<file path="src/rtl/ser_pkg.sv">
// Shared types and constants for the bit serializer.
package ser_pkg;

  typedef enum logic [1:0] {
    S_IDLE  = 2'd0,
    S_SHIFT = 2'd1,
    S_PAR   = 2'd2
  } ser_state_t;

  // Level driven on the serial line between frames.
  localparam logic IDLE_BIT = 1'b0;

  // The bit counter must be able to hold the value WIDTH.
  function automatic int unsigned cnt_width(input int unsigned width);
    return $clog2(width + 1);
  endfunction

endpackage

</file>
<file path="src/rtl/ser_hold_reg.sv">
// Single-entry holding register that sits in front of the shifter.
// The word is captured on accept and released on consume. A simultaneous
// accept refills the register, so hold_full stays set.
module ser_hold_reg #(
  parameter int unsigned WIDTH = 8
) (
  input  logic             clk,
  input  logic             rst,
  input  logic             accept,
  input  logic             consume,
  input  logic [WIDTH-1:0] in_data,
  output logic [WIDTH-1:0] hold_data,
  output logic             hold_full
);

  logic [WIDTH-1:0] hold_q, hold_d;
  logic             hold_full_q, hold_full_d;

  // Next-state logic: accept wins over consume.
  always_comb begin
    hold_d      = hold_q;
    hold_full_d = hold_full_q;
    if (accept) begin
      hold_d      = in_data;
      hold_full_d = 1'b1;
    end else if (consume) begin
      hold_full_d = 1'b0;
    end
  end

  // Holding register state with async active-low clear.
  always_ff @(posedge clk or negedge rst) begin
    if (!rst) begin
      hold_q      <= '0;
      hold_full_q <= 1'b0;
    end else begin
      hold_q      <= hold_d;
      hold_full_q <= hold_full_d;
    end
  end

  assign hold_data = hold_q;
  assign hold_full = hold_full_q;

endmodule

</file>
<file path="src/rtl/bit_serializer.sv">
// Parallel-to-serial feeder for the pattern detector.
// Words arrive over valid/ready and leave one bit per clock on x_out,
// qualified by x_valid. A holding register permits gapless frames.
// Optional: define SER_PARITY_EN to append an even-parity bit to each frame.
module bit_serializer
  import ser_pkg::*;
#(
  parameter int unsigned WIDTH     = 8,
  parameter bit          MSB_FIRST = 1'b1
) (
  input  logic             clk,
  input  logic             rst,
  input  logic [WIDTH-1:0] in_data,
  input  logic             in_valid,
  output logic             in_ready,
  output logic             x_out,
  output logic             x_valid,
  output logic             frame_start,
  output logic             busy
);

  localparam int unsigned CNT_W = cnt_width(WIDTH);
  localparam int unsigned IDX_W = $clog2(WIDTH);

  ser_state_t       state_q, state_d;
  logic [WIDTH-1:0] shift_q, shift_d;
  logic [CNT_W-1:0] bit_cnt_q, bit_cnt_d;

  logic [WIDTH-1:0] hold_data;
  logic             hold_full;
  logic             last_data_bit;
  logic             last_cycle;
  logic             load_now;
  logic             accept;
  logic [IDX_W-1:0] bit_idx;

  ser_hold_reg #(
    .WIDTH (WIDTH)
  ) u_hold (
    .clk       (clk),
    .rst       (rst),
    .accept    (accept),
    .consume   (load_now),
    .in_data   (in_data),
    .hold_data (hold_data),
    .hold_full (hold_full)
  );

  // Frame-end detection and handshake, from registered state only.
  assign last_data_bit = (state_q == S_SHIFT) && (bit_cnt_q == CNT_W'(WIDTH - 1));
`ifdef SER_PARITY_EN
  assign last_cycle = (state_q == S_PAR);
`else
  assign last_cycle = last_data_bit;
`endif
  assign load_now = hold_full && ((state_q == S_IDLE) || last_cycle);
  assign in_ready = !hold_full || load_now;
  assign accept   = in_valid && in_ready;
  assign busy     = (state_q != S_IDLE) || hold_full;

  // Bit position of the current frame bit inside shift_q.
  always_comb begin
    if (MSB_FIRST) begin
      bit_idx = IDX_W'(CNT_W'(WIDTH - 1) - bit_cnt_q);
    end else begin
      bit_idx = IDX_W'(bit_cnt_q);
    end
  end

  // Shifter FSM: next state, counter, shift register and serial outputs.
  always_comb begin
    state_d     = state_q;
    shift_d     = shift_q;
    bit_cnt_d   = bit_cnt_q;
    x_valid     = 1'b0;
    x_out       = IDLE_BIT;
    frame_start = 1'b0;

    case (state_q)
      S_IDLE: begin
        state_d = S_IDLE;
      end
      S_SHIFT: begin
        x_valid     = 1'b1;
        x_out       = shift_q[bit_idx];
        frame_start = (bit_cnt_q == '0);
        if (last_data_bit) begin
`ifdef SER_PARITY_EN
          state_d = S_PAR;
`else
          state_d = S_IDLE;
`endif
        end else begin
          bit_cnt_d = bit_cnt_q + CNT_W'(1);
        end
      end
`ifdef SER_PARITY_EN
      S_PAR: begin
        x_valid = 1'b1;
        x_out   = ^shift_q;
        state_d = S_IDLE;
      end
`endif
      default: begin
        state_d = S_IDLE;
      end
    endcase

    // A waiting word starts a new frame straight away, including reloads.
    if (load_now) begin
      state_d   = S_SHIFT;
      shift_d   = hold_data;
      bit_cnt_d = '0;
    end
  end

  // Shifter state registers with async active-low clear.
  always_ff @(posedge clk or negedge rst) begin
    if (!rst) begin
      state_q   <= S_IDLE;
      shift_q   <= '0;
      bit_cnt_q <= '0;
    end else begin
      state_q   <= state_d;
      shift_q   <= shift_d;
      bit_cnt_q <= bit_cnt_d;
    end
  end

endmodule
</file>
<file path="config.mk">
export PLATFORM = ihp-sg13g2
export DESIGN_NAME = bit_serializer
export DESIGN_NICKNAME = d
export VERILOG_FILES = /design/src/rtl/ser_pkg.sv /design/src/rtl/ser_hold_reg.sv /design/src/rtl/bit_serializer.sv
export SDC_FILE = /design/constraint.sdc
export NUM_CORES = 1
export LEC_CHECK = 0
export BUFFER_PORTS_ARGS = -buffer_cell sg13g2_buf_2
export CELL_PAD_IN_SITES_DETAIL_PLACEMENT = 1
export CELL_PAD_IN_SITES_GLOBAL_PLACEMENT = 1
export CORE_UTILIZATION = 41
export CTS_CLUSTER_DIAMETER = 150
export DETAILED_ROUTE_END_ITERATION = 10
export HOLD_SLACK_MARGIN = 0.08
export PLACE_DENSITY = 0.75
export SYNTH_ARGS = -nofsm -noshare
export SYNTH_HDL_FRONTEND = slang
export SYNTH_SLANG_ARGS = --single-unit
</file>
<file path="constraint.sdc">
create_clock -name clk -period 1 [get_ports clk]
set_input_delay 0.05 -clock clk [delete_from_list [all_inputs] [get_ports clk]]
set_output_delay 0.05 -clock clk [all_outputs]
set_load 0.01 [all_outputs]
</file>
<file path="ihp-sg13g2_excerpts/config.mk">
# Some lines of ihp-sg13g2/config.mk
# A value set with ?= is a default, which the design's own settings replace.
export DONT_USE_CELLS += \
sg13g2_lgcp_1 \
sg13g2_sighold \
sg13g2_slgcp_1 \
sg13g2_dfrbp_2
export MIN_ROUTING_LAYER    ?= Metal2
export MAX_ROUTING_LAYER    ?= Metal5
</file>
<file path="ihp-sg13g2_excerpts/tech.lef">
# Some lines of ihp-sg13g2/lef/sg13g2_tech.lef
LAYER Metal2
  TYPE ROUTING ;
  DIRECTION VERTICAL ;
  PITCH 0.48 ;
  WIDTH 0.20 ;
END Metal2
LAYER Metal3
  TYPE ROUTING ;
  DIRECTION HORIZONTAL ;
  PITCH 0.42 ;
  WIDTH 0.20 ;
END Metal3
LAYER Metal4
  TYPE ROUTING ;
  DIRECTION VERTICAL ;
  PITCH 0.48 ;
  WIDTH 0.20 ;
END Metal4
LAYER Metal5
  TYPE ROUTING ;
  DIRECTION HORIZONTAL ;
  PITCH 0.42 ;
  WIDTH 0.20 ;
END Metal5
# Some lines of ihp-sg13g2/lef/sg13g2_stdcell.lef
SITE CoreSite
  CLASS CORE ;
  SIZE 0.48 BY 3.78 ;
END CoreSite
</file>
<file path="ihp-sg13g2_excerpts/setRC.tcl">
# Some lines of ihp-sg13g2/setRC.tcl
# kohm/um and pF/um, for estimates until the routed wires are extracted.
set_layer_rc -layer Metal2 -resistance 2.53519E-03 -capacitance 1.69121E-04
set_layer_rc -layer Metal3 -resistance 1.54329E-03 -capacitance 1.82832E-04
set_layer_rc -layer Metal4 -resistance 6.31424E-04 -capacitance 1.66454E-04
set_layer_rc -layer Metal5 -resistance 6.84051E-04 -capacitance 8.57431E-05
set_wire_rc -signal -resistance 2.07259E-03 -capacitance 1.73072E-04
set_wire_rc -clock -resistance 2.48603E-03 -capacitance 1.44812E-04
</file>
<file path="ihp-sg13g2_excerpts/cells.lib">
/* An excerpt, not the whole library; the values are those that the flow read. Cells: for some kinds
   of gate, the type with the most total area after synthesis of the first run. It also covers part
   of the worst setup path after synthesis of the first run. Delay tables are given for some arcs of
   that path. The other tables are samples, cut to their first index points. Everything else is left
   out. */
/* ihp-sg13g2/lib/sg13g2_stdcell_typ_1p20V_25C.lib */
library (sg13g2_stdcell_typ_1p20V_25C) {
  delay_model : table_lookup;
  capacitive_load_unit (1,pf);
  leakage_power_unit : "1pW";
  time_unit : "1ns";
  voltage_unit : "1V";
  input_threshold_pct_fall : 50;
  input_threshold_pct_rise : 50;
  nom_temperature : 25;
  nom_voltage : 1.2;
  output_threshold_pct_fall : 50;
  output_threshold_pct_rise : 50;
  slew_lower_threshold_pct_fall : 20;
  slew_lower_threshold_pct_rise : 20;
  slew_upper_threshold_pct_fall : 80;
  slew_upper_threshold_pct_rise : 80;
  operating_conditions (sg13g2_stdcell_typ_1p20V_25C) {
    process : 1;
    temperature : 25;
    voltage : 1.2;
  }
  power_lut_template (POWER_7x7ds1) {
    variable_1 : input_transition_time;
    variable_2 : total_output_net_capacitance;
  }
  lu_table_template (TIMING_DELAY_7x7ds1) {
    variable_1 : input_net_transition;
    variable_2 : total_output_net_capacitance;
  }
  power_lut_template (passive_POWER_7x1ds1) {
    variable_1 : input_transition_time;
  }
  cell (sg13g2_dfrbpq_1) {
    area : 48.9888;
    cell_leakage_power : 510.516;
    pin (Q) {
      direction : "output";
      function : "IQ";
      timing () {
        related_pin : "CLK";
        timing_sense : non_unate;
        timing_type : rising_edge;
        cell_rise (TIMING_DELAY_7x7ds1) {
          index_1 ("0.0186, 0.0966, 0.174, 0.3294, 0.6408, 1.263, 2.5074");
          index_2 ("0.001, 0.0234, 0.039, 0.0648, 0.108, 0.18, 0.3");
          values ( \
            "0.156312, 0.221556, 0.264872, 0.336742, 0.456284, 0.655461, 0.98727", \
            "0.193883, 0.259702, 0.303134, 0.374646, 0.494267, 0.693571, 1.02603", \
            "0.219552, 0.28525, 0.328671, 0.400172, 0.519756, 0.718981, 1.05283", \
            "0.258003, 0.323679, 0.367198, 0.438686, 0.558207, 0.75734, 1.0894", \
            "0.313349, 0.378983, 0.422406, 0.494019, 0.613563, 0.812697, 1.14462", \
            "0.389671, 0.455303, 0.498808, 0.570266, 0.689911, 0.889149, 1.22102", \
            "0.492522, 0.55849, 0.601935, 0.673454, 0.793027, 0.992345, 1.32417" \
          );
        }
      }
    }
    pin (CLK) {
      direction : "input";
      capacitance : 0.00276968;
      internal_power () {
        rise_power (passive_POWER_7x1ds1) {
          index_1 ("0.0186, 0.0966, 0.174");
          values ( \
            "0.0110468, 0.0106605, 0.0106869" \
          );
        }
      }
    }
    pin (D) {
      direction : "input";
      capacitance : 0.00141962;
    }
    pin (RESET_B) {
      direction : "input";
      capacitance : 0.00508666;
    }
    ff (IQ,IQN) {
      clear : "RESET_B'";
      clocked_on : "CLK";
      next_state : "D";
    }
  }
  cell (sg13g2_mux2_1) {
    area : 18.144;
    cell_leakage_power : 246.339;
    pin (X) {
      direction : "output";
      function : "(!S*A0)+(S*A1)";
      internal_power () {
        related_pin : "S";
        rise_power (POWER_7x7ds1) {
          index_1 ("0.0186, 0.0966, 0.174");
          index_2 ("0.001, 0.0234, 0.039");
          values ( \
            "0.00907677, 0.00945737, 0.00948487", \
            "0.00898543, 0.00934673, 0.00940513", \
            "0.00895423, 0.00924473, 0.00930633" \
          );
        }
      }
    }
    pin (A0) {
      direction : "input";
      capacitance : 0.00278055;
    }
    pin (A1) {
      direction : "input";
      capacitance : 0.00288461;
    }
    pin (S) {
      direction : "input";
      capacitance : 0.00505031;
    }
  }
  cell (sg13g2_nand3_1) {
    area : 9.072;
    pin (Y) {
      direction : "output";
      function : "!(A*B*C)";
      timing () {
        related_pin : "C";
        timing_sense : negative_unate;
        timing_type : combinational;
        cell_fall (TIMING_DELAY_7x7ds1) {
          index_1 ("0.0186, 0.0966, 0.174, 0.3294, 0.6408, 1.263, 2.5074");
          index_2 ("0.001, 0.0234, 0.039, 0.0648, 0.108, 0.18, 0.3");
          values ( \
            "0.0571511, 0.192513, 0.285443, 0.439264, 0.696317, 1.12471, 1.839", \
            "0.0828929, 0.223763, 0.317191, 0.471129, 0.728545, 1.15743, 1.87152", \
            "0.099889, 0.250183, 0.344842, 0.499122, 0.756678, 1.18554, 1.8998", \
            "0.123249, 0.295429, 0.395541, 0.55316, 0.811579, 1.24064, 1.95658", \
            "0.153729, 0.37037, 0.482429, 0.65214, 0.919915, 1.35218, 2.06685", \
            "0.191117, 0.4857, 0.621321, 0.817591, 1.11162, 1.56554, 2.29138", \
            "0.248953, 0.650458, 0.832689, 1.07665, 1.42319, 1.93123, 2.70611" \
          );
        }
      }
    }
    pin (A) {
      direction : "input";
      capacitance : 0.00287977;
    }
    pin (B) {
      direction : "input";
      capacitance : 0.00300949;
    }
    pin (C) {
      direction : "input";
      capacitance : 0.00297917;
    }
  }
  cell (sg13g2_o21ai_1) {
    area : 9.072;
    cell_leakage_power : 126.64;
    pin (Y) {
      direction : "output";
      function : "!((A1+A2)*B1)";
      timing () {
        related_pin : "A2";
        timing_sense : negative_unate;
        timing_type : combinational;
        cell_rise (TIMING_DELAY_7x7ds1) {
          index_1 ("0.0186, 0.0966, 0.174, 0.3294, 0.6408, 1.263, 2.5074");
          index_2 ("0.001, 0.0234, 0.039, 0.0648, 0.108, 0.18, 0.3");
          values ( \
            "0.0584838, 0.216364, 0.323736, 0.501108, 0.797254, 1.29094, 2.11355", \
            "0.0878974, 0.251992, 0.359716, 0.537206, 0.834034, 1.32767, 2.1505", \
            "0.108542, 0.286795, 0.394957, 0.572486, 0.869307, 1.3633, 2.186", \
            "0.138326, 0.351492, 0.466028, 0.646014, 0.942668, 1.43697, 2.25916", \
            "0.182284, 0.454787, 0.590403, 0.787454, 1.09313, 1.58775, 2.4096", \
            "0.246029, 0.602823, 0.773941, 1.01491, 1.36082, 1.8818, 2.7062", \
            "0.341258, 0.812032, 1.03885, 1.34698, 1.78162, 2.39048, 3.28783" \
          );
        }
      }
    }
    pin (A1) {
      direction : "input";
      capacitance : 0.00337155;
    }
    pin (A2) {
      direction : "input";
      capacitance : 0.0033406;
    }
    pin (B1) {
      direction : "input";
      capacitance : 0.00320963;
    }
  }
}
</file>
* Cells and area after synthesis of the first run, for the excerpt's cell types
** Instances and area
- dfrbpq_1 :: number 22, area 1077.8 sq um
- mux2_1 :: number 16, area 290.3 sq um
- o21ai_1 :: number 5, area 45.4 sq um
- nand3_1 :: number 1, area 9.1 sq um
- other types (16) :: number 28, area 321.1 sq um
- all cells :: number 72, area 1743.6 sq um

* Cell delays on the worst setup path before layout of the first run
OpenSTA, ideal clock, no wires.
** Launch
- Path kind :: register to register
- Clock arrival at the launching flip-flop :: 0.0000 ns
** Arcs
- dfrbpq_1 :: timing arc CLK->Q, edge in and out rise->rise, slew at the input 0.0000 ns, fanout 1, load capacitance 0.0087 pF, arc delay 0.1698 ns, output arrival 0.1698 ns
- buf_8 :: timing arc A->X, edge in and out rise->rise, slew at the input 0.0467 ns, fanout 8, load capacitance 0.0326 pF, arc delay 0.0819 ns, output arrival 0.2517 ns
- nand3_1 :: timing arc C->Y, edge in and out rise->fall, slew at the input 0.0308 ns, fanout 3, load capacitance 0.0092 pF, arc delay 0.1108 ns, output arrival 0.3626 ns
- o21ai_1 :: timing arc A2->Y, edge in and out fall->rise, slew at the input 0.1090 ns, fanout 3, load capacitance 0.0191 pF, arc delay 0.2256 ns, output arrival 0.5882 ns
- nand2_2 :: timing arc B->Y, edge in and out rise->fall, slew at the input 0.2248 ns, fanout 8, load capacitance 0.0400 pF, arc delay 0.1976 ns, output arrival 0.7858 ns
- mux2_1 :: timing arc S->X, edge in and out fall->rise, slew at the input 0.1490 ns, fanout 1, load capacitance 0.0014 pF, arc delay 0.1642 ns, output arrival 0.9499 ns
** End of the path
- Arrival time :: 0.9499 ns
- Data required time :: 0.8822 ns
- Setup slack :: -0.0677 ns

==> results_dict.tcl, run 1 <==
set metrics [dict create \
    run_status "finished, violations left" \
    violations "setup timing" \
    place.gp.congestion 0.475 \
    num-nets-final 128 \
    floorplan_die_height_um 100 \
    metal2_usage 0.111 \
    layout-drive-gt1-share 0.274 \
    taps 0 \
    ys_ff_latch 22 \
    dr.first_iter.drc_count 28 \
    post-route-worst-setup-slack_ps -50.7 \
    fin_total_pwr_w 0.00331 \
    seq_area_frac_synth 0.618 \
    antenna_found_initial 0 \
    globalRouteOverflowTotal 0 \
    wire_length_of_the_first_global_routing_pass_um 4840 \
    cp_num_buf_inv 2 \
    numCtsBuffers 5 \
    total_number_of_vias 665 \
    grt_start_max_net_pins 9 \
    synth_fp_nets 83 \
    maxSlewViolCount 0 \
    power_per_cell_area_nw_per_um2 1490 \
    final-hold-violation-count 0 \
    antenna_cells 0 \
    layout.cells.most_common_list "sg13g2_buf_2, sg13g2_dfrbpq_1, sg13g2_mux2_1, sg13g2_dlygate4sd3_1, sg13g2_buf_1" \
    worstSetupPathDepth 6 \
    dp.final_hpwl_um 2040 \
    initial_core_util 0.445 \
    num_rows 16 \
    tightestPinTransition_ps 222 \
    cp_max_fo 8 \
    cp_slowest_cell "sg13g2_dfrbpq_2" \
    timing_worst_setup_path_type "reg -> reg" \
    slew_headroom 0.911 \
    final-instance-count-excl-fill 117 \
    layout-area-overhead-vs-synth_pct 27.4 \
    synth.lib_cells_used.distinct 20 \
    layout_commonest_cell "sg13g2_buf_2" \
    finalSetupViolCount 16 \
    reg2reg_depth 6 \
    worstSkewPairLatency_ps 210 \
    die-area_um2 10000 \
    synth-warning-count 1 \
    final_core_util 0.567 \
    gr-usage-metal3 0.0784 \
    fin_area_um2 2220 \
    critical_path.reg2reg.endpoint "shift_q[2]" \
    detail_route.wl_per_cell_um 24.7 \
    cts-root-buf "sg13g2_buf_2" \
    core_um2 3920 \
    fin_crit_sh 1.05 \
    synthCells 72 \
    cts_tree "built" \
    placedCellCount 95 \
    cp_data_required_time_ps 1080 \
    cp_cell_sequence "nand3_1 > buf_1 > o21ai_1 > nand2_2 > buf_8 > mux2_1" \
    cts.sinks 22 \
    maxCapViolations 0 \
    dpl_cell_area_um2 1930 \
    worst_setup_hold_path_clk_slew_ps 70 \
    drt.antenna.violating_nets 0 \
    detail_route.first_pass.iterations 4 \
    worstSetupEndpointType "flop" \
    critPathCapture "shift_q[2]" \
    mappedNetlistArea_um2 1740 \
    worstReg2RegStart "bit_cnt_q[0]" \
    total_leakage_power_nw 110 \
    final.setup_skew_ps 11.3 \
    grt.metal4_usage 0 \
    routed_via_density 5.68 \
    setup.reg_to_reg.worst_slack_ps -50 \
    grt_util_all_layers 0.0463 \
    design.portCount 16 \
    number_of_global_route_vias_before_repair 776 \
    fmaxAchievable_ghz 0.952 \
    rsz0062_at_grt "true" \
    crit_arrival_ps 1130 \
    timing.critical_path.from "bit_cnt_q[0]" \
    global_route.peak_usage_layer "Metal2" \
    cts_max_level 2 \
    drt-total-wl_um 2900 \
    detail_route.drc_violations 0 \
    cpPeakStageDelay_ps 210 \
    min_period_ps 1050 \
    worst_ir_drop_vdd_v 0.0110 \
    critical-path-top-delay-family "simple AND/OR/NAND/NOR gates" \
    portBuffers 15 \
    clock_path_buffers 2 \
    start_kind "flop" \
    width_of_the_die_um 100 \
    drv_fanout 0 \
    hold_class "reg -> reg" \
    post_synth.cell_area_avg_um2 24.2 \
]
[Yosys cell counts, drive strengths merged]
| master | instances | area, um2 |
|---|---|---|
| a21o | 1 | 12.7 |
| a21oi | 2 | 18.1 |
| and2 | 1 | 9.07 |
| buf | 1 | 23.6 |
| dfrbpq | 22 | 1080 |
| inv | 3 | 16.3 |
| mux2 | 18 | 330 |
| mux4 | 1 | 38.1 |
| nand2 | 6 | 50.8 |
| nand2b | 3 | 27.2 |
| nand3 | 1 | 9.07 |
| nor2b | 1 | 9.07 |
| nor3 | 2 | 18.1 |
| nor4 | 1 | 10.9 |
| o21ai | 5 | 45.4 |
| or2 | 2 | 18.1 |
| xnor2 | 1 | 14.5 |
| xor2 | 1 | 14.5 |
[state kept, by name, indices dropped and copies added (netlist names)]
register	count
bit_cnt_q	4
shift_q	8
state_q	1
u_hold.hold_data	8
u_hold.hold_full	1
[timing repair]
action	in CTS	in global routing
hold buffers	10	0
hold endpoints to repair	15	0
setup buffers	4	2
setup endpoints to repair	12	22
resized for setup	2	4
pin swaps	3	3
[per-stage QoR]
step | hold slack, ps | TNS, ps | setup WS, ps
detailed placement | 233 | -8.64 | -3.44
floorplan | 147 | -542 | -67.7
global route | 339 | -2280 | -142
finish | 323 | -418 | -50.7
CTS | 330 | -54.4 | -34.7
global placement | 222 | 0 | 57.9
[area by class of cell]
type	count	area, um2
fillers	245	1700
repair buffers	39	441
inverters	3	16.3
clock buffers	5	45.4
multi-input cells	46	626
flip-flops and latches	22	1080
clock inverters	2	10.9
[metal layers]
layer   wire (um)  part of all wire
Metal5         13            0.0045
Metal4         33             0.011
Metal3       1260              0.43
Metal2       1590              0.55
[worst min-delay path by stage]
stage / endpoint / cells after the start / startpoint
2_1_floorplan: bit_cnt_q[0] / 0 / rst
3_3_place_gp: u_hold.hold_full / 2 / in_valid
3_5_place_dp: u_hold.hold_full / 2 / in_valid
4_1_cts: shift_q[0] / 1 / shift_q[0]
5_1_grt: shift_q[0] / 1 / shift_q[0]
6_report: shift_q[6] / 1 / u_hold.hold_data[6]
[where the power goes]
group | switching (W) | total (W) | internal (W)
Clock | 0.000186 | 0.000292 | 0.000106
Combinational | 0.000428 | 0.00113 | 0.000703
Sequential | 0.000132 | 0.00189 | 0.00176
[logic make-up after synthesis]
| kind of cell | Yosys count | synth area share |
|---|---|---|
| xor gates and xnor gates | 2 | 0.0166 |
| muxes | 19 | 0.211 |
| and+or+nand+nor | 17 | 0.0874 |
| AOI/OAI and AO/OA | 8 | 0.0437 |
| DFF | 22 | 0.618 |
| buffers and inverters | 4 | 0.0229 |
No activity file was read; power rests on OpenSTA's default activity.
==> run 2, diff against run 1 <==
- clock period: 1 -> 0.9 ns (I/O delays scaled with it)
==> run 2 against run 1 <==
  * The run still ends with setup timing unresolved
  * Clock power up 11%
  * Count of clock-buffer cells in the layout unchanged
  * Highest routed layer is now Metal4
  * Clock skew down 2.6 ps
  * Global-route usage is 0.29 points higher
  * Via count grew 5.7%
  * Final cell count rose by 6.0%
  * Routed wire length increased by 11%
  * Critical path type unchanged
==> results_dict.tcl, run 2 (same netlist as run 1, synthesis figures left out) <==
set metrics [dict create \
    run_status "finished, violations left" \
    violations "setup timing" \
    detail_route.first_pass.iterations 3 \
    wl_metal2_um 1860 \
    slew_headroom 0.904 \
    hold_class "in -> async" \
    cp_cell_sequence "nand3_1 > o21ai_1 > nand2_2 > buf_8 > mux2_1" \
    metal4WireLength_um 61 \
    cp_data_required_time_ps 980 \
    maxSlewViolCount 0 \
    total_leakage_power_nw 104 \
    detail_route.wl_per_cell_um 26.0 \
    design.portCount 16 \
    layout-area-overhead-vs-synth_pct 35.4 \
    num-nets-final 135 \
    grt_util_all_layers 0.0492 \
    worstSetupEndpointType "flop" \
    num_rows 16 \
    metal2_usage 0.128 \
    width_of_the_die_um 100 \
    drv_fanout 0 \
    die-area_um2 10000 \
    place_worst_setup_slack_ps -22.0 \
    numCtsBuffers 5 \
    cp_max_fo 8 \
    crit_arrival_ps 1160 \
    worst_setup_hold_path_clk_slew_ps 70 \
    dr.first_iter.drc_count 65 \
    layout-drive-gt1-share 0.339 \
    critical-path-top-delay-family "simple AND/OR/NAND/NOR gates" \
    total_number_of_vias 703 \
    wire_length_of_the_first_global_routing_pass_um 5070 \
    final_core_util 0.602 \
    floorplan_die_height_um 100 \
    routed_via_density 5.67 \
    layout_commonest_cell "sg13g2_buf_2" \
    min_period_ps 1070 \
    grt_start_max_net_pins 9 \
    global_route.peak_usage_layer "Metal2" \
    layout.cells.most_common_list "sg13g2_buf_2, sg13g2_dfrbpq_1, sg13g2_mux2_1, sg13g2_buf_1, sg13g2_dlygate4sd3_1" \
    place.gp.congestion 0.476 \
    initial_core_util 0.445 \
    start_kind "flop" \
    gr-usage-metal3 0.0754 \
    cts_tree "built" \
    globalRouteOverflowTotal 0 \
    grt.metal4_usage 0 \
    metal3_wirelength_um 1300 \
    cts.sinks 22 \
    final-hold-violation-count 0 \
    cts_max_level 2 \
    antenna_found_initial 0 \
    post-route-worst-setup-slack_ps -174 \
    portBuffers 15 \
    fmaxAchievable_ghz 0.931 \
    power_per_cell_area_nw_per_um2 1660 \
    timing_worst_setup_path_type "reg -> reg" \
    cpPeakStageDelay_ps 220 \
    antenna_cells 0 \
    tightestPinTransition_ps 241 \
    drt-total-wl_um 3220 \
    cts-root-buf "sg13g2_buf_2" \
    fin_crit_sh 1.19 \
    cp_num_buf_inv 1 \
    clock_path_buffers 2 \
    worstSkewPairLatency_ps 200 \
    core_um2 3920 \
    drt.antenna.violating_nets 0 \
    number_of_global_route_vias_before_repair 798 \
    taps 0 \
    worst_ir_drop_vdd_v 0.00892 \
    finalSetupViolCount 23 \
    detail_route.drc_violations 0 \
    rsz0062_at_grt "true" \
    maxCapViolations 0 \
    dp.final_hpwl_um 2060 \
    cp_slowest_cell "sg13g2_dfrbpq_2" \
    final.setup_skew_ps 8.71 \
]
## run 2: layout make-up
type | instances | area, um2
inverters | 3 | 21.8
clock inverters | 2 | 10.9
multi-input cells | 46 | 651
repair buffers | 46 | 546
flip-flops and latches | 22 | 1090
clock buffers | 5 | 45.4
fillers | 235 | 1560
## run 2: timing repair
| item | 4_1_cts | 5_1_grt |
|---|---|---|
| hold buffers | 9 | 0 |
| cloned | 0 | 0 |
| setup endpoints to repair | 19 | 24 |
| gates resized for setup | 12 | 12 |
| pin swaps | 3 | 7 |
| setup buffers | 7 | 9 |
| endpoints found under the hold margin | 9 | 0 |
## run 2: metrics by stage
stage / power, W / hold slack, ps / cells / instance area, um2 / setup TNS (ps)
after floorplan: 0.00294 / 142 / 72 / 1740 / -1810
after global placement: 0.00328 / 224 / 97 / 1970 / 0
after detailed placement: 0.00331 / 227 / 97 / 1970 / -226
after CTS: 0.00381 / 234 / 120 / 2270 / -1070
after global routing: 0.00412 / 242 / 124 / 2360 / -4030
final: 0.00391 / 227 / 124 / 2360 / -3130
## run 2: metal layers
| layer | part of all wire | vias up |
|---|---|---|
| Metal1 | - | 374 |
| Metal2 | 0.58 | 322 |
| Metal3 | 0.40 | 7 |
| Metal4 | 0.019 | 0 |
| Metal5 | 0 | - |
## run 2: worst reg2reg max path: cells and delay by family (launching register included)
kind | cells | stage delay, ps
compound gates | 1 | 210
flops | 1 | 220
simple gates | 2 | 280
mux | 1 | 140
buf+inv | 1 | 100
## run 2: worst paths after layout
kind / from / endpoint / slack, ps / cells past startpoint
max: bit_cnt_q[0] / shift_q[0] / -170 / 5
min: rst / u_hold.hold_full / 230 / 2
max reg2reg: bit_cnt_q[0] / shift_q[0] / -170 / 5
min reg2reg: u_hold.hold_data[6] / shift_q[6] / 320 / 1
max in group asynchronous: rst / shift_q[4] / 590 / 2
min in group clk: u_hold.hold_data[6] / shift_q[6] / 320 / 1
## run 2: power by group
group / internal [W] / switching [W] / total [W]
Clock: 0.000118 / 0.000206 / 0.000324
Sequential: 0.00196 / 0.000176 / 0.00213
Combinational: 0.000910 / 0.000539 / 0.00145
Total: 0.00299 / 0.000921 / 0.00391
==> run 3, diff against run 2 <==
- MAX_ROUTING_LAYER: default -> Metal4
==> run 3 against run 2 <==
  * The run still ends with setup timing unresolved
  * Power is essentially flat
  * Sequential share of layout area is the same
  * Die area unchanged
  * Fmax rose by 0.43%
  * Non-clock buffer count stayed put
  * Final cell count is the same
  * Via count is 0.14% higher
  * Critical endpoint unchanged
==> results_dict.tcl, run 3 (same netlist as run 1, synthesis figures left out) <==
set metrics [dict create \
    run_status "finished, violations left" \
    violations "setup timing" \
    worstReg2RegStart "bit_cnt_q[0]" \
    cts_tree "built" \
    reg2reg_depth 5 \
    layout-area-overhead-vs-synth_pct 35.4 \
    cp_cell_sequence "nand3_1 > o21ai_1 > nand2_2 > buf_8 > mux2_1" \
    cp_max_fo 8 \
    fin_area_um2 2360 \
    slew_headroom 0.903 \
    drt.antenna.violating_nets 0 \
    grt_start_max_net_pins 9 \
    num-nets-final 135 \
    cts-root-buf "sg13g2_buf_2" \
    total_number_of_vias 704 \
    portBuffers 15 \
    cts.sinks 22 \
    tightestPinTransition_ps 243 \
    antenna_cells 0 \
    final.setup_skew_ps 6.69 \
    cpPeakStageDelay_ps 220 \
    clock_path_buffers 2 \
    worstSkewPairLatency_ps 200 \
    cp_data_required_time_ps 980 \
    place.gp.congestion 0.589 \
    routed_via_density 5.68 \
    post-route-worst-setup-slack_ps -169 \
    dp.final_hpwl_um 2060 \
    numCtsBuffers 5 \
    timing_worst_setup_path_type "reg -> reg" \
    grt_util_all_layers 0.0688 \
    total_leakage_power_nw 104 \
    start_kind "flop" \
    place_worst_setup_slack_ps -22.0 \
    fmaxAchievable_ghz 0.935 \
    layout_commonest_cell "sg13g2_buf_2" \
    maxCapViolations 0 \
    detail_route.wl_per_cell_um 26.2 \
    area_used_by_multi_input_combinational_logic_um2 651 \
    dpl_cell_area_um2 1970 \
    initial_core_util 0.445 \
    layout.cells.most_common_list "sg13g2_buf_2, sg13g2_dfrbpq_1, sg13g2_mux2_1, sg13g2_buf_1, sg13g2_dlygate4sd3_1" \
    fin_crit_sh 1.19 \
    setup.reg_to_reg.worst_slack_ps -170 \
    maxSlewViolCount 0 \
    ff_latch_area_um2 1090 \
    die-area_um2 10000 \
    num_rows 16 \
    min_period_ps 1070 \
    drv_fanout 0 \
    taps 0 \
    critical_path.reg2reg.endpoint "shift_q[0]" \
    hold_class "in -> async" \
    drt-total-wl_um 3240 \
    core_um2 3920 \
    final-instance-count-excl-fill 124 \
    power_per_cell_area_nw_per_um2 1650 \
    dr.first_iter.drc_count 77 \
    rsz0062_at_grt "true" \
    worstSetupEndpointType "flop" \
    final-hold-violation-count 0 \
    placedCellCount 97 \
    design.portCount 16 \
    worst_setup_hold_path_clk_slew_ps 70 \
    fill_cells 235 \
    finalSetupViolCount 23 \
    layout-drive-gt1-share 0.339 \
    detail_route.drc_violations 0 \
    cp_slowest_cell "sg13g2_dfrbpq_2" \
    detail_route.first_pass.iterations 3 \
    wire_length_of_the_first_global_routing_pass_um 5130 \
    cts_max_level 2 \
    antenna_found_initial 0 \
    width_of_the_die_um 100 \
    globalRouteOverflowTotal 0 \
    floorplan_die_height_um 100 \
    number_of_global_route_vias_before_repair 804 \
    crit_arrival_ps 1150 \
    worst_ir_drop_vdd_v 0.00897 \
]
## run 3: cell counts in the layout (fill, tap and decap cells not counted)
No cell type changed its count.
## run 3: per-stage QoR
step	total power, W	hold slack, ps	util	TNS (ps)
2_1_floorplan	0.00294	142	-	-1810
3_3_place_gp	0.00328	224	0.502	0
3_5_place_dp	0.00331	227	0.502	-226
4_1_cts	0.00381	234	0.580	-1070
5_1_grt	0.00412	243	0.602	-4030
6_report	0.00391	228	0.602	-3000
## run 3: repair_timing
action                                 4_1_cts  5_1_grt
pin swaps                                    3        7
setup buffers                                7        9
gates resized for setup                     12       12
endpoints found under the hold margin        9        0
hold buffers                                 9        0
setup endpoints to repair                   19       24
## run 3: worst max path at each step
| stage | startpoint | endpoint | slack (ps) | cells after the start |
|---|---|---|---|---|
| 2_1_floorplan | bit_cnt_q[1] | u_hold.hold_data[0] | -170 | 5 |
| 3_3_place_gp | bit_cnt_q[1] | shift_q[5] | 20 | 5 |
| 3_5_place_dp | bit_cnt_q[2] | u_hold.hold_data[7] | -20 | 5 |
| 4_1_cts | bit_cnt_q[1] | x_out | -80 | 5 |
| 5_1_grt | bit_cnt_q[0] | in_ready | -200 | 4 |
| 6_report | bit_cnt_q[0] | shift_q[0] | -170 | 5 |
## run 3: metal layers
layer | wire length, um | track usage | vias up
Metal1 | - | - | 373
Metal2 | 1870 | 0.129 | 323
Metal3 | 1310 | 0.0754 | 8
Metal4 | 64 | 0 | 0
Metal5 | 0 | - | -
## run 3: worst max-delay path: cells and delay by family, from the launching register on
kind                   cells  cell delay (ps)
muxes                      1              140
AOI/OAI and AO/OA          1              210
buffers and inverters      1              100
DFF                        1              220
and+or+nand+nor            2              280
## run 3: area by class of cell
class	count	area share
clock buffers	5	0.0192
flip-flops and latches	22	0.460
repair buffers	46	0.231
inverters	3	0.00922
multi-input cells	46	0.276
clock inverters	2	0.00461
## run 3: power breakdown
group | switching (W) | internal [W] | total [W]
Clock | 0.000207 | 0.000118 | 0.000325
Sequential | 0.000177 | 0.00196 | 0.00213
Combinational | 0.000537 | 0.000910 | 0.00145
Total | 0.000920 | 0.00299 | 0.00391
